===== config.mk =====
export PLATFORM = ihp-sg13g2
export DESIGN_NAME = pipe_ctrl
export DESIGN_NICKNAME = d
export VERILOG_FILES = /design/src/rtl/pipe_ctrl_pkg.sv /design/src/rtl/ctrl_creg.sv /design/src/rtl/pipe_ctrl.sv
export SDC_FILE = /design/constraint.sdc
export NUM_CORES = 1
export LEC_CHECK = 0
export BUFFER_PORTS_ARGS = -buffer_cell sg13g2_buf_2
export CORE_UTILIZATION = 35
export CTS_CLUSTER_DIAMETER = 30
export DETAILED_ROUTE_END_ITERATION = 10
export PLACE_DENSITY_LB_ADDON = 0.1
export SYNTH_ARGS = -nofsm -noshare
export SYNTH_HDL_FRONTEND = slang
export SYNTH_SLANG_ARGS = --single-unit

===== constraint.sdc =====
create_clock -name clk -period 2.7 [get_ports clk]
set_input_delay 0.135 -clock clk [delete_from_list [all_inputs] [get_ports clk]]
set_output_delay 0.135 -clock clk [all_outputs]
set_load 0.005 [all_outputs]

===== src/rtl/pipe_ctrl_pkg.sv =====
// Shared encodings for the pipeline controller: control ops, exception codes,
// control-register addresses and execution-mode values.
package pipe_ctrl_pkg;

   typedef enum logic [1:0] {
      CtrlNop  = 2'd0,
      CtrlWrcr = 2'd1,
      CtrlEret = 2'd2
   } ctrl_op_e;

   typedef enum logic [2:0] {
      ExpNone   = 3'd0,
      ExpExtInt = 3'd1,
      ExpUndef  = 3'd2,
      ExpOvf    = 3'd3,
      ExpMisa   = 3'd4,
      ExpPriv   = 3'd5
   } exp_code_e;

   localparam logic [4:0] CregStatus    = 5'd0;
   localparam logic [4:0] CregPreStatus = 5'd1;
   localparam logic [4:0] CregEpc       = 5'd2;
   localparam logic [4:0] CregExpVector = 5'd3;
   localparam logic [4:0] CregCause     = 5'd4;
   localparam logic [4:0] CregIntMask   = 5'd5;
   localparam logic [4:0] CregIrq       = 5'd6;

   localparam logic ModeKernel = 1'b0;
   localparam logic ModeUser   = 1'b1;

endpackage


===== src/rtl/ctrl_creg.sv =====
// Control-register file of the pipeline controller: STATUS, PRE_STATUS, EPC,
// EXP_VECTOR, CAUSE, INT_MASK and the read-only IRQ view, plus the read mux.
module ctrl_creg #(
   parameter int unsigned IRQ_W  = 8,
   parameter int unsigned ADDR_W = 30,
   parameter int unsigned DATA_W = 32
) (
   input  logic              clk,
   input  logic              reset,
   input  logic              exp_commit,
   input  logic              eret_commit,
   input  logic              wr_en,
   input  logic [4:0]        wr_addr,
   input  logic [DATA_W-1:0] wr_data,
   input  logic [ADDR_W-1:0] exp_epc,
   input  logic [3:0]        exp_cause,
   input  logic [IRQ_W-1:0]  irq_pend,
   input  logic [4:0]        rd_addr,
   output logic [DATA_W-1:0] rd_data,
   output logic              exe_mode,
   output logic              int_en,
   output logic [ADDR_W-1:0] epc,
   output logic [ADDR_W-1:0] exp_vector,
   output logic [IRQ_W-1:0]  int_mask
);
   import pipe_ctrl_pkg::*;

   // status = {int_en, exe_mode}
   logic [1:0]        status_d, status_q;
   logic [1:0]        pre_status_d, pre_status_q;
   logic [ADDR_W-1:0] epc_d, epc_q;
   logic [ADDR_W-1:0] exp_vector_d, exp_vector_q;
   logic [3:0]        cause_d, cause_q;
   logic [IRQ_W-1:0]  int_mask_d, int_mask_q;
   logic              unused_wr_data;

   assign unused_wr_data = ^wr_data;

   always_comb begin
      status_d     = status_q;
      pre_status_d = pre_status_q;
      epc_d        = epc_q;
      exp_vector_d = exp_vector_q;
      cause_d      = cause_q;
      int_mask_d   = int_mask_q;
      if (exp_commit) begin
         pre_status_d = status_q;
         status_d     = {1'b0, ModeKernel};
         epc_d        = exp_epc;
         cause_d      = exp_cause;
      end else if (eret_commit) begin
         status_d = pre_status_q;
      end else if (wr_en) begin
         case (wr_addr)
            CregStatus:    status_d     = wr_data[1:0];
            CregPreStatus: pre_status_d = wr_data[1:0];
            CregEpc:       epc_d        = wr_data[ADDR_W-1:0];
            CregExpVector: exp_vector_d = wr_data[ADDR_W-1:0];
            CregCause:     cause_d      = wr_data[3:0];
            CregIntMask:   int_mask_d   = wr_data[IRQ_W-1:0];
            default:       ;
         endcase
      end
   end

   always_ff @(posedge clk) begin
      if (reset) begin
         status_q     <= {1'b0, ModeKernel};
         pre_status_q <= '0;
         epc_q        <= '0;
         exp_vector_q <= '0;
         cause_q      <= '0;
         int_mask_q   <= '1;
      end else begin
         status_q     <= status_d;
         pre_status_q <= pre_status_d;
         epc_q        <= epc_d;
         exp_vector_q <= exp_vector_d;
         cause_q      <= cause_d;
         int_mask_q   <= int_mask_d;
      end
   end

   always_comb begin
      rd_data = '0;
      case (rd_addr)
         CregStatus:    rd_data = DATA_W'(status_q);
         CregPreStatus: rd_data = DATA_W'(pre_status_q);
         CregEpc:       rd_data = DATA_W'(epc_q);
         CregExpVector: rd_data = DATA_W'(exp_vector_q);
         CregCause:     rd_data = DATA_W'(cause_q);
         CregIntMask:   rd_data = DATA_W'(int_mask_q);
         CregIrq:       rd_data = DATA_W'(irq_pend);
         default:       rd_data = '0;
      endcase
   end

   assign exe_mode   = status_q[0];
   assign int_en     = status_q[1];
   assign epc        = epc_q;
   assign exp_vector = exp_vector_q;
   assign int_mask   = int_mask_q;

endmodule


===== src/rtl/pipe_ctrl.sv =====
// Pipeline controller: stall/flush generation and MEM-stage commit of exceptions,
// interrupts (only when PIPE_CTRL_IRQ_EN is defined), ERET and WRCR.
module pipe_ctrl #(
   parameter int unsigned IRQ_W  = 8,
   parameter int unsigned ADDR_W = 30,
   parameter int unsigned DATA_W = 32
) (
   input  logic              clk,
   input  logic              reset,
   input  logic              if_busy,
   input  logic              mem_busy,
   input  logic              ld_hazard,
   input  logic              mem_en,
   input  logic [ADDR_W-1:0] mem_pc,
   input  logic              mem_br_flag,
   input  logic [1:0]        mem_ctrl_op,
   input  logic [4:0]        mem_dst_addr,
   input  logic [DATA_W-1:0] mem_out,
   input  logic [2:0]        mem_exp_code,
   input  logic [IRQ_W-1:0]  irq,
   input  logic [4:0]        creg_rd_addr,
   output logic [DATA_W-1:0] creg_rd_data,
   output logic              exe_mode,
   output logic              if_stall,
   output logic              id_stall,
   output logic              ex_stall,
   output logic              mem_stall,
   output logic              if_flush,
   output logic              id_flush,
   output logic              ex_flush,
   output logic              mem_flush,
   output logic [ADDR_W-1:0] new_pc
);
   import pipe_ctrl_pkg::*;

   logic              stall_all, commit, exp_sync, irq_req, flush;
   logic              exp_commit, eret_commit, wr_en, int_en;
   logic [ADDR_W-1:0] exp_epc, epc, exp_vector;
   logic [3:0]        exp_cause;
   logic [IRQ_W-1:0]  irq_pend, int_mask;

`ifdef PIPE_CTRL_IRQ_EN
   assign irq_pend = irq;
   assign irq_req  = int_en & |(irq & ~int_mask);
`else
   logic unused_irq;
   assign irq_pend   = '0;
   assign irq_req    = 1'b0;
   assign unused_irq = ^{irq, int_mask, int_en};
`endif

   always_comb begin
      stall_all   = if_busy | mem_busy;
      // Reset kills any commit so flushes and new_pc stay low while it is held.
      commit      = mem_en & ~stall_all & ~reset;
      exp_sync    = (mem_exp_code != ExpNone);
      exp_commit  = commit & (exp_sync | irq_req);
      eret_commit = commit & ~exp_sync & ~irq_req & (mem_ctrl_op == CtrlEret);
      wr_en       = commit & ~exp_sync & ~irq_req & (mem_ctrl_op == CtrlWrcr) &
                    (exe_mode == ModeKernel);
      exp_cause   = {mem_br_flag, exp_sync ? mem_exp_code : ExpExtInt};
      exp_epc     = mem_pc - ADDR_W'(mem_br_flag);
      flush       = exp_commit | eret_commit;

      if_stall  = stall_all | ld_hazard;
      id_stall  = stall_all;
      ex_stall  = stall_all;
      mem_stall = stall_all;
      if_flush  = flush;
      id_flush  = flush | (ld_hazard & ~stall_all & ~reset);
      ex_flush  = flush;
      mem_flush = flush;
      new_pc    = '0;
      if (exp_commit) begin
         new_pc = exp_vector;
      end else if (eret_commit) begin
         new_pc = epc;
      end
   end

   ctrl_creg #(
      .IRQ_W  (IRQ_W),
      .ADDR_W (ADDR_W),
      .DATA_W (DATA_W)
   ) u_ctrl_creg (
      .clk         (clk),
      .reset       (reset),
      .exp_commit  (exp_commit),
      .eret_commit (eret_commit),
      .wr_en       (wr_en),
      .wr_addr     (mem_dst_addr),
      .wr_data     (mem_out),
      .exp_epc     (exp_epc),
      .exp_cause   (exp_cause),
      .irq_pend    (irq_pend),
      .rd_addr     (creg_rd_addr),
      .rd_data     (creg_rd_data),
      .exe_mode    (exe_mode),
      .int_en      (int_en),
      .epc         (epc),
      .exp_vector  (exp_vector),
      .int_mask    (int_mask)
   );

endmodule


# After elaboration in Yosys (flattened, before gate mapping)
# Index checks and enable logic that the tools add are counted.
# word_totals
reg_bits	76
inputBits	92
output_inout_bits	71
wordCells	74
# classes
n_addsub	1
eq_ne	13
n_mux	19
bitwise_logic	19
n_reduce_logical	16
# ops
operator	count
30-bit 2-to-1 mux	6
30-bit one-hot mux with 6 select lines	1
30-bit by 1-bit subtractor with 30-bit output	1
5-bit by 2-bit equality test with 1-bit output (second input constant)	4
5-bit by 3-bit equality test with 1-bit output (second input constant)	4
4-bit 2-to-1 mux	4
2-bit 2-to-1 mux	7
2-bit nonzero test	6
5-bit by 1-bit equality test with 1-bit output (second input constant)	2
5-bit zero test	2
1-bit AND	9
3-bit AND reduction	3
4-bit AND reduction	2
1-bit inverter	6
1-bit OR	4
3-bit 2-to-1 mux	1
3-bit nonzero test	1
2-bit by 1-bit equality test with 1-bit output (second input constant)	1
2-bit equality test (second input constant)	1
2-bit != test (second input constant)	1
2-bit AND reduction	1
2-bit OR reduction	1

# Depth between registers and ports, before layout
# Gate-level depths: netlist of the first run.
# logic_depth
ltp_word	10
depth_mapped	9

# Cells and area by module
# From an unflattened synthesis of the first run, not the netlist that was laid out.
# hier_totals
cells_unflattened	753
area_unflattened_um2	9991.7
# modules_own_cells
module	n_inst	cells_each	area_per_inst_um2	seq_area_each_um2
ctrl_creg	1	539	7988.7	3723.1
pipe_ctrl	1	214	2003.1	0.0

# Least setup slack after synthesis of the first run
# No wires, ideal clock.
# synth_path
path_kind	input port to flip-flop
startpoint	in mem_dst_addr[2]
endpoint	reg u_ctrl_creg.epc_q[26], in the netlist u_ctrl_creg.epc[26]
setup_ps	125
t_arrival_ps	1130
required_time_ps	2575
path_slack_ps	1445
path_stages	9
path_buffers	3
path_cell_list	buf_4 or4_1 nor3_1 and3_1 buf_8 buf_8 mux2_1 o21ai_1 a21oi_1
# synth_via
elab_chain_cells	3
# synth_rtl
item	line	rtl
from (decl)	pipe_ctrl.sv:17	input logic [4:0] mem_dst_addr,
5-bit by 2-bit equality test with 1-bit output	ctrl_creg.sv:54	case (wr_addr)
2-bit nonzero test (no line)	n/a	
3-bit AND reduction (no line)	n/a	
to (signal assigned)	ctrl_creg.sv:77	epc_q <= epc_d;
to (decl)	ctrl_creg.sv:31	logic [ADDR_W-1:0] epc_d, epc_q;
# Every way passes these cells.
# A chain may end at the register's enable or synchronous reset.

# Final worst setup path of the first run
# layout_path
startpoint	in reset
endpoint	out new_pc[15]
# layout_via
elab_chain_cells	6
elab_cells_between_ends	7
cone_classes	mux: 2; bitwise: 5
# layout_rtl
item	line	rtl
from (decl)	pipe_ctrl.sv:9	input logic reset,
1-bit inverter (*)	pipe_ctrl.sv:55	commit = mem_en & ~stall_all & ~reset;
1-bit AND (*)	pipe_ctrl.sv:55	
1-bit AND (2 in a row)	pipe_ctrl.sv:58	eret_commit = commit & ~exp_sync & ~irq_req & (mem_ctrl_op == CtrlEret);
30-bit 2-to-1 mux	pipe_ctrl.sv:76	end else if (eret_commit) begin
30-bit 2-to-1 mux (*)	pipe_ctrl.sv:74	if (exp_commit) begin
to (decl)	pipe_ctrl.sv:32	output logic [ADDR_W-1:0] new_pc
# Every way passes the cells marked *; elsewhere a longest branch is shown, timed or not.

==> out/results.md, run 1 <==
• count of antenna-violating nets left after detailed routing: 0
• type of the worst setup path: input port to primary output
• wire length of the first global-routing pass: 38900 um
• post-route worst setup slack: 0.9564 ns
• number of optimization iterations in the first detailed-route pass: 4
• global-route usage over all layers: 8.786%
• horizontal extent of the die: 199.3 um
• most repeated library cell on the critical path: buf_2
• Remaining Overflow, GRT: 0
• Clock Tree Root: buf_8
• Tightest Pin Transition: 0.6688 ns
• Placeable Area: 26600 um^2
• routed wirelength normalized by instance count: 28.21 um
• Gates resized, CTS repair: 0
• Highest Clock Rate: 573.5 MHz
• Critical Path Start Type: input port
• shortest period the worst path allows: 1.744 ns
• DRC violation count after routing: 0
• Top FF cell, synth: dfrbpq_1
• Power, Total: 3010 uW
• count of synthesis-stage warnings from yosys: 1
• pin count of the biggest net entering global routing: 17
• failing checks: max-fanout violations
• clock input transition at the sequential cells of the worst setup and hold paths: 0.03 ns
• clock latency on the worst-skew pair: 0.30 ns
• clk sink count: 76
• vias post-DR: 5241
• total of buffers placed on input and output ports: 150
• worst slack, placed: 0.8507 ns
• CP endpoint kind: primary output
• antenna violations before repair: 0
• cell type with the highest aggregate area in the netlist: dfrbpq_1
• post-route clock skew: 0.005343 ns
• Bufs on Longest Clock Path: 2
• top-level port count: 163
• # rows: 43
• most used cells in the layout excluding fill and tap cells: buf_2, nand2_1, a21oi_1
• # placed instances: 895
• Area Overhead vs Synth: 27.18%
• number of hold violations in the final report: 0
• Worst Path Max Fanout: 8
• Total Negative Setup Slacks: 0 ns
• Hold WC Path Type: input port to flip-flop
• Max Transition Viols Final: 0
• number of global-route vias before repair: 5537
• First DRT Iteration DRCs: 239
• PD cells: 250.6 nW/um^2
• number of nets in the finished design: 1009
• number of cells in the finished layout apart from fillers: 919
• data required time at the worst endpoint: 2.57 ns
• number of well-tap cells placed: 0
• effective utilization at floorplan: 35.50%
• MaxCap Viol Count: 0
• IR Drop Worst-Case VDD: 8.458 mV
• share of the synthesized area in the top cell type: 39.42%
• crit path DAT: 1.61 ns
• Max stage delay cell, worst path: buf_1
• share of synthesized area occupied by flip-flops and latches: 39.42%
• Die Outline Area: 39710 um^2
• level count of the clock H-tree: 4
• DP Wirelength: 21180 um
• number of max-fanout violations in the final report: 1
• Max transition margin: 73.33%
• Post-Syn Area: 9446 um^2
• Chip Height: 199.3 um
• CTS tree: done
• diode count: 0
• global placer's final weighted congestion: 0.5885
• period utilization: 64.58%
• library cells used by synthesis: 34
• RSZ-0062 raised after global routing: false
• final wirelength: 25930 um
• proportion of layout cells with a drive suffix above 1: 19.59%
• most common cell after layout, fill and taps aside: buf_2
• number of setup violations in the final report: 0
• longest individual stage delay on the worst path: 0.23 ns
• clock buffer count from CTS: 17
• cell-by-cell listing of the critical path: buf_2 -> nor3_2 -> nand3_1 -> nor3_1 -> buf_1 -> buf_2 -> buf_1 -> a22oi_1 -> inv_1 -> buf_2
• Lkg Pwr: 0.9540 uW
• number of instances in the synthesized netlist: 670
• average vias per placed instance: 5.703
• result of the run: finished, violations left
• leading cell types by total area after synthesis: dfrbpq_1, a21oi_1, nand2_1
• number of storage elements in the synthesis netlist: 76
• mean instance size in the synthesized netlist: 14.10 um^2
metal layers:
layer	up-vias	wire (um)	global-route usage, %
Metal1	2769	-	-
Metal4	3	554	0.01119
Metal5	-	21	0
Metal3	79	12070	14.59
Metal2	2390	13280	21.18
critical path, delay by kind of cell:
kind                   cells  cell delay, ns
buffers and inverters      6            0.88
AND/OR/NAND/NOR            3            0.49
AO/OA/AOI/OAI              1            0.10
sequential cells by signal, indices dropped and copies added (netlist names):
| register | flops |
|---|---|
| u_ctrl_creg.epc | 30 |
| u_ctrl_creg.exp_vector | 30 |
| u_ctrl_creg.cause_q | 4 |
| u_ctrl_creg.status_q | 2 |
| u_ctrl_creg.int_mask | 8 |
| u_ctrl_creg.pre_status_q | 2 |
final cells by class:
class / count / area [um^2]
fillers: 1718 / 14590
multi-input cells: 479 / 4817
flip-flops and latches: 76 / 3723
repair buffers: 214 / 1858
clock buffers: 17 / 749.3
tie cells: 78 / 566.1
inverters: 51 / 277.6
clock inverters: 4 / 21.77
path summary, 6_finish.rpt:
path | start | to | slack (ns) | cells past startpoint
min | mem_out[22] | u_ctrl_creg.exp_vector[22] | 0.02 | 3
max | reset | new_pc[15] | 0.96 | 10
max reg2reg | u_ctrl_creg.status_q[0] | u_ctrl_creg.exp_vector[10] | 1.00 | 7
min reg2reg | u_ctrl_creg.exp_vector[3] | u_ctrl_creg.exp_vector[3] | 0.31 | 2
logic make-up (layout without fill, tap and decap cells):
group                     Yosys count  count (layout)  synth area share (%)
muxes                              26              26                 4.995
and+or+nand+nor                   256             256                 23.96
DFF                                76              76                 39.42
other                               2              78                0.1537
AOI/OAI and AO/OA                 177             177                 18.96
xor gates and xnor gates           20              20                 3.074
buffers and inverters             113             286                 9.433
what timing repair did:
action | 4_1_cts | 5_1_grt
setup buffers | 0 | 0
hold buffers | 2 | 1
endpoints found under the hold margin | 2 | 1
through the flow:
stage	utilization, %	cell area (um^2)	hold WS, ns
after detailed placement	42.07	11190	0.3041
after floorplan	-	9997	0.2454
after CTS	45.09	12000	0.003289
after global placement	42.07	11190	0.2941
final	45.15	12010	0.02264
after global routing	45.15	12010	0.002728
cell usage after synthesis (16+ instances only):
library cell and instances:
a21oi_1 77, a221oi_1 17, a22oi_1 44, buf_1 35, buf_2 16, dfrbpq_1 76, inv_1 51, mux2_1 26
nand2_1 78, nor2_1 52, nor2b_1 30, nor3_1 18, o21ai_1 35
power breakdown:
group	switching [uW]	total [uW]	internal (uW)
Combinational	114	191	77.4
Clock	393	1280	891
Sequential	7.08	1530	1530
(Power assumes the default switching activity.)
==> inputs of run 2 (changes only) <==
- ABC_AREA: not set -> 1
- clock period: 2.7 -> 1.5 ns (I/O delays scaled with it)
==> run 2 against run 1 <==
  * The flow still finishes with violations (max-fanout violations)
  * Sequential share of layout area is 1.3 points lower
  * Via count is 5.7% higher
  * Power is 80% higher
  * Highest routed layer is now Metal4
  * First-iteration DRC count is 8.8% lower
  * Clock power is 79% higher
  * Critical path type is now input port to flip-flop
  * Synthesized cell count is 3.9% higher
  * Global-route usage hardly changed
  * Clock skew is 0.0033 ns lower
  * Hold slack worse by 0.0013 ns
  * Setup slack worse by 0.78 ns
  * Cell count is 11% higher
  * Count of clock-buffer cells in the layout stayed put
==> out/results.md, run 2 <==
• Hold WC Path Type: input port to flip-flop
• wire length of the first global-routing pass: 37850 um, -2.7%
• Clock Tree Root: buf_8
• part of the total power dissipated in combinational logic: 6.8%, +0.4 points
• PD cells: 431.4 nW/um^2, +72%
• library cells used by synthesis: 31, -8.8%
• crit path DAT: 1.49 ns, -0.12 ns
• Min-Delay Path Depth: 3, unchanged
• effective utilization at floorplan: 36.11%, +0.61 points
• Tightest Pin Transition: 0.2483 ns, -0.4206 ns
• data required time at the worst endpoint: 1.66 ns, -0.91 ns
• Chip Height: 194.4 um, -2.5%
• average vias per placed instance: 5.410, -5.1%
• final cell utilization of the core: 50.93%, +5.8 points
• WL Metal4: 652 um, +18%
• Bufs on Longest Clock Path: 2, unchanged
• CP endpoint kind: flip-flop
• most used standard cells in the synthesized netlist: o21ai_1, nand2_1, inv_1
• antenna violations before repair: 0, unchanged
• mean instance size in the synthesized netlist: 12.78 um^2, -9.4%
• shortest period the worst path allows: 1.323 ns
• type of the worst setup path: input port to flip-flop
• final wirelength: 24870 um, -4.1%
• CTS tree: done
• Top FF cell, synth: dfrbpq_1
• # rows: 41, -4.7%
• post-route clock skew: 0.002061 ns, -0.003281 ns
• Metal3 wire len: 10710 um, -11%
• Placeable Area: 24620 um^2, -7.4%
• horizontal extent of the die: 194.4 um, -2.5%
• number of global-route vias before repair: 5760, +4.0%
• sequential cell area: 3723 um^2, unchanged
• most common cell after layout, fill and taps aside: buf_2
• DRC violation count after routing: 0, unchanged
• net switching fraction of the power: 16.64%, -0.43 points
• number of max-fanout violations in the final report: 1, unchanged
• leading cell types by total area after synthesis: dfrbpq_1, o21ai_1, nand2_1
• total of buffers placed on input and output ports: 150, unchanged
• IR Drop Worst-Case VDD: 15.31 mV, +81%
• longest individual stage delay on the worst path: 0.15 ns, -0.08 ns
• Reg2Reg Depth: 9, +2
• number of optimization iterations in the first detailed-route pass: 4, unchanged
• Highest Clock Rate: 755.7 MHz
• cell-by-cell listing of the critical path: buf_2 -> inv_1 -> nor3_2 -> nand4_1 -> buf_2 -> nor3_2 -> nand3_1 -> nor3_1 -> nand3_1 -> nor3_2 -> nand3_1 -> nand2_1 -> nand2_1 -> nand2_1 -> a21oi_1
• period utilization: 88.22%
• top-level port count: 163, unchanged
• cell class contributing the biggest share of worst-path delay: simple AND/OR/NAND/NOR gates
• share of synthesized area occupied by flip-flops and latches: 41.87%, +2.5 points
• proportion of layout cells with a drive suffix above 1: 20.51%, +0.92 points
• area of combinational cells with multiple inputs: 4248 um^2, -12%
• number of well-tap cells placed: 0, unchanged
• Remaining Overflow, GRT: 0, unchanged
• clk sink count: 76, unchanged
• count of antenna-violating nets left after detailed routing: 0, unchanged
• Area Overhead vs Synth: 41.03%
• First DRT Iteration DRCs: 218, -8.8%
• result of the run: finished, violations left
• vias post-DR: 5540, +5.7%
• number of buffer and inverter stages on the critical path: 3, -3
• part of the total power dissipated in sequential elements: 50.9%, about the same
• share of the synthesized area in the top cell type: 41.87%, +2.5 points
• MaxCap Viol Count: 0, unchanged
• most used cells in the layout excluding fill and tap cells: buf_2, o21ai_1, nand2_1
• count of synthesis-stage warnings from yosys: 1, unchanged
• relative contribution of the clock network to total power: 42.3%, -0.4 points
• routed wirelength normalized by instance count: 24.28 um, -14%
• global-route usage over all layers: 8.815%, +0.028 points
• clock buffer count from CTS: 17, unchanged
• Worst Path Max Fanout: 3, -5
• Max stage delay cell, worst path: nor3_1
• number of storage elements in the synthesis netlist: 76, unchanged
• Die Outline Area: 37790 um^2, -4.8%
• clock input transition at the sequential cells of the worst setup and hold paths: 0.03 ns, about the same
• count of buffers added by post-CTS timing repair for setup: 0, unchanged
• number of nets in the finished design: 1114, +10%
• number of instances in the synthesized netlist: 696, +3.9%
• Critical Path Start Type: input port
• switching power summed over all nets: 900.3 uW, +75%
• Max Transition Viols Final: 0, unchanged
• pin count of the biggest net entering global routing: 17, unchanged
• wire length on Metal2: 13510 um, +1.7%
• Pint: 4509 uW, +81%
• Power, Total: 5410 uW, +80%
• number of setup violations in the final report: 0, unchanged
• failing checks: max-fanout violations
• RSZ-0062 raised after global routing: false
• Layout fillers: 1528, -11%
• Lkg Pwr: 0.8139 uW, -15%
• diode count: 0, unchanged
• DP Wirelength: 20630 um, -2.6%
• number of hold violations in the final report: 0, unchanged
• most used standard cell by instance count after synthesis: o21ai_1
• cell type with the highest aggregate area in the netlist: dfrbpq_1
• total stage count of the critical path: 15, +5
• level count of the clock H-tree: 4, unchanged
• Post-Syn Area: 8892 um^2, -5.9%
• Max transition margin: 90.10%, +17 points
• global placer's final weighted congestion: 0.5280, -10%
• clock latency on the worst-skew pair: 0.29 ns, about the same
-- run 2: changes by cell type after synthesis, sizes merged, moves of 9 or more --
cell    delta
or2       -13
a22oi     -20
nor2      -13
nand3     +10
nor2b     -29
inv       +48
a221oi    -13
nor3       -9
mux2      -26
buf       -13
nor4      -11
and2       -9
o21ai     +93
nand2     +46
-- run 2: power groups by stage --
| stage | sequential (uW) | clock (uW) | combinational, uW |
|---|---|---|---|
| finish | 2750 | 2290 | 368 |
| global route | 2750 | 2410 | 409 |
| CTS | 2750 | 2340 | 363 |
| detailed placement | 2780 | 0 | 314 |
| global placement | 2780 | 0 | 312 |
| floorplan | 2770 | 0 | 154 |
-- run 2: final timing paths --
path                                 from                endpoint  slack (ns)
hold / removal            mem_exp_code[2]  u_ctrl_creg.cause_q[2]        0.02
setup reg to reg  u_ctrl_creg.status_q[0]     u_ctrl_creg.epc[17]        0.18
setup / recovery              mem_br_flag     u_ctrl_creg.epc[27]        0.18
hold reg to reg        u_ctrl_creg.epc[6]      u_ctrl_creg.epc[6]        0.31
-- run 2: final cells by class --
class                   count  area share [%]
multi-input cells         470           33.87
flip-flops and latches     76           29.69
repair buffers            280           21.44
clock buffers              17           5.975
tie cells                  78           4.514
inverters                  99           4.340
clock inverters             4          0.1736
-- run 2: timing repair --
item | CTS | global route
setup endpoints to repair | 0 | 17
hold buffers | 30 | 1
resized for setup | 0 | 4
endpoints found under the hold margin | 32 | 1
-- run 2: logic make-up after synthesis --
kind of cell,Yosys count,share of synthesized area [%]
buf+inv,148,10.28
other cells,2,0.1632
simple gates,217,20.04
xor+xnor,7,1.143
compound gates,246,26.50
flops,76,41.87
-- run 2: worst min-delay path, cell delays in order --
cell,delay (ns)
buf_2,0.07
a21oi_1,0.07
a21oi_1,0.07
-- run 2: stage by stage --
| stage | setup TNS (ns) | setup slack, ns | hold slack (ns) | std cells | instance area [um^2] |
|---|---|---|---|---|---|
| finish | 0 | 0.1767 | 0.02132 | 1024 | 12540 |
| global route | 0 | 0.008723 | 0.01675 | 1024 | 12540 |
| CTS | 0 | 0.07793 | 0.001059 | 1023 | 12510 |
| detailed placement | -1.122 | -0.1796 | 0.2561 | 972 | 11250 |
| global placement | -0.8121 | -0.1366 | 0.2530 | 972 | 11250 |
| floorplan | 0 | 0.001659 | 0.1745 | 772 | 9444 |
-- run 2: layer usage --
metal   track usage [%]  part of all wire, %
Metal4           0.2837                  2.6
Metal3            13.93                   43
Metal2            21.87                   54
Metal5                0                    0
==> inputs of run 3 (changes only) <==
- HOLD_SLACK_MARGIN: not set -> 0.05
- clock period: 1.5 -> 1.2 ns (I/O delays scaled with it)
==> run 3 against run 2 <==
  * The flow finishes with violations (max-fanout violations, negative setup slack)
  * Sequential power increased by 25%
  * Sequential share of layout area decreased by 2.3 points
  * Wire length increased by 2.5%
  * Flip-flop and latch count unchanged
  * Hold slack improved by 0.044 ns
  * Cell count increased by 4.6%
  * Setup slack got worse by 0.28 ns
  * Critical path depth increased by 1
  * Combinational power increased by 44%
  * Critical endpoint is now u_ctrl_creg.epc[26]
  * Largest power group unchanged
  * Highest routed layer is now Metal5
==> out/results.md, run 3 (same netlist as run 2, synthesis figures left out) <==
• clock input transition at the sequential cells of the worst setup and hold paths: 0.03 ns, about the same
• result of the run: finished, violations left
• post-route clock skew: 0.002194 ns, +0.0001327 ns
• cell-by-cell listing of the critical path: buf_16 -> buf_8 -> inv_8 -> nand2_2 -> nor3_2 -> nand4_1 -> buf_2 -> nor3_2 -> nand4_1 -> buf_4 -> nor3_2 -> nand2_2 -> o21ai_1 -> nand3_1 -> nand2_1 -> a21oi_2
• MaxCap Viol Count: 0, unchanged
• most used cells in the layout excluding fill and tap cells: buf_2, o21ai_1, nand2_1
• Final Cell Area: 13580 um^2, +8.3%
• number of nets in the finished design: 1161, +4.2%
• post-route worst setup slack: -0.1028 ns, -0.2796 ns
• First DRT Iteration DRCs: 299, +37%
• number of global-route vias before repair: 5890, +2.3%
• count of antenna-violating nets left after detailed routing: 0, unchanged
• Max Transition Viols Final: 0, unchanged
• Highest Clock Rate: 767.6 MHz
• cell class contributing the biggest share of worst-path delay: simple AND/OR/NAND/NOR gates
• type of the worst setup path: input port to flip-flop
• level count of the clock H-tree: 4, unchanged
• number of hold violations in the final report: 0, unchanged
• worst slack, placed: -0.4433 ns, -0.2637 ns
• Critical Path Start Type: input port
• CTS tree: done
• data required time at the worst endpoint: 1.38 ns, -0.28 ns
• effective utilization at floorplan: 36.11%, unchanged
• number of buffer and inverter stages on the critical path: 5, +2
• Remaining Overflow, GRT: 0, unchanged
• global-route usage over all layers: 8.967%, +0.15 points
• WHS: 0.06541 ns, +0.04409 ns
• vias post-DR: 5703, +2.9%
• # rows: 41, unchanged
• highest-utilization routing layer at the global route stage: Metal2
• number of well-tap cells placed: 0, unchanged
• GR Layer Usage Metal4: 0.2483%, -0.035 points
• period utilization: 108.6%
• Clock Tree Root: buf_8
• global placer's final weighted congestion: 0.5562, +5.3%
• proportion of layout cells with a drive suffix above 1: 26.05%, +5.5 points
• longest individual stage delay on the worst path: 0.14 ns, about the same
• number of optimization iterations in the first detailed-route pass: 5, +1
• failing checks: max-fanout violations, negative setup slack
• number of max-fanout violations in the final report: 1, unchanged
• routing usage on Metal2: 22.77%, +0.90 points
• Chip Height: 194.4 um, unchanged
• Area Overhead vs Synth: 52.72%
• average vias per placed instance: 5.325, -1.6%
• most common cell after layout, fill and taps aside: buf_2
• Placeable Area: 24620 um^2, unchanged
• IR Drop Worst-Case VDD: 8.219 mV, -46%
• DRC violation count after routing: 0, unchanged
• RSZ-0062 raised after global routing: true
• DP Wirelength: 20790 um, +0.79%
• clock latency on the worst-skew pair: 0.30 ns, about the same
• routed wirelength normalized by instance count: 23.81 um, -2.0%
• PD cells: 505.4 nW/um^2, +17%
• clock buffer count from CTS: 17, unchanged
• diode count: 0, unchanged
• Metal3 Track Usage GR: 13.79%, -0.14 points
• Bufs on Longest Clock Path: 2, unchanged
• CP endpoint kind: flip-flop
• Tightest Pin Transition: 0.2339 ns, -0.01436 ns
• Lkg Pwr: 0.7802 uW, -4.1%
• horizontal extent of the die: 194.4 um, unchanged
• crit path DAT: 1.49 ns, about the same
• final wirelength: 25500 um, +2.5%
• total of buffers placed on input and output ports: 150, unchanged
• Power, Total: 6863 uW, +27%
• clk sink count: 76, unchanged
• shortest period the worst path allows: 1.303 ns
• cell area after placement: 11850 um^2, +5.3%
• Die Outline Area: 37790 um^2, unchanged
• top-level port count: 163, unchanged
• antenna violations before repair: 0, unchanged
• Hold WC Path Type: input port to flip-flop
• pin count of the biggest net entering global routing: 17, unchanged
• Layout fillers: 1446, -5.4%
• Worst Path Max Fanout: 5, +2
• most repeated library cell on the critical path: nor3_2
• Max transition margin: 90.67%, +0.57 points
• wire length of the first global-routing pass: 38300 um, +1.2%
• Max stage delay cell, worst path: nand4_1
• number of setup violations in the final report: 7, +7
[run 3: worst paths after layout]
check	startpoint	end	slack, ns	depth (start not counted)
max	mem_pc[0]	u_ctrl_creg.epc[26]	-0.10	16
min	mem_exp_code[1]	u_ctrl_creg.cause_q[1]	0.07	4
max reg2reg	u_ctrl_creg.status_q[0]	u_ctrl_creg.epc[19]	0.04	9
min reg2reg	u_ctrl_creg.epc[12]	u_ctrl_creg.epc[12]	0.30	2
[run 3: per-stage QoR]
stage	util (%)	cells	TNS, ns
finish	55.15	1071	-0.3933
global route	55.15	1071	-1.750
CTS	54.19	1064	-0.1556
detailed placement	48.12	1001	-9.977
global placement	48.12	1001	-7.515
floorplan	-	772	-2.425
[run 3: worst min-delay path, cell delays in order]
cell and delay [ns]:
buf_2 0.06, buf_1 0.06, a21oi_1 0.07, a21oi_1 0.07
[run 3: routing by layer]
layer,routed length (um),vias up
Metal5,18,-
Metal3,10550,136
Metal1,-,3038
Metal4,910,2
Metal2,14020,2527
[run 3: what timing repair did]
action | 4_1_cts | 5_1_grt
gates resized for setup | 8 | 36
endpoints found under the setup margin | 36 | 84
hold endpoints to repair | 52 | 0
setup buffers | 5 | 8
hold buffers | 37 | 0
pin swaps | 6 | 12
[run 3: area by class of cell]
cell class              instances  area, um^2  share of cell area [%]
clock inverters                 4       21.77                  0.1603
inverters                      99       575.2                   4.235
repair buffers                327        3583                   26.39
flip-flops and latches         76        3725                   27.43
clock buffers                  17       749.3                   5.518
tie cells                      78       566.1                   4.168
multi-input cells             470        4360                   32.10
[run 3: where the power goes]
part | switching [uW] | internal [uW]
logic | 272 | 256
registers | 10.8 | 3430
clock network | 890 | 2000
total | 1170 | 5690
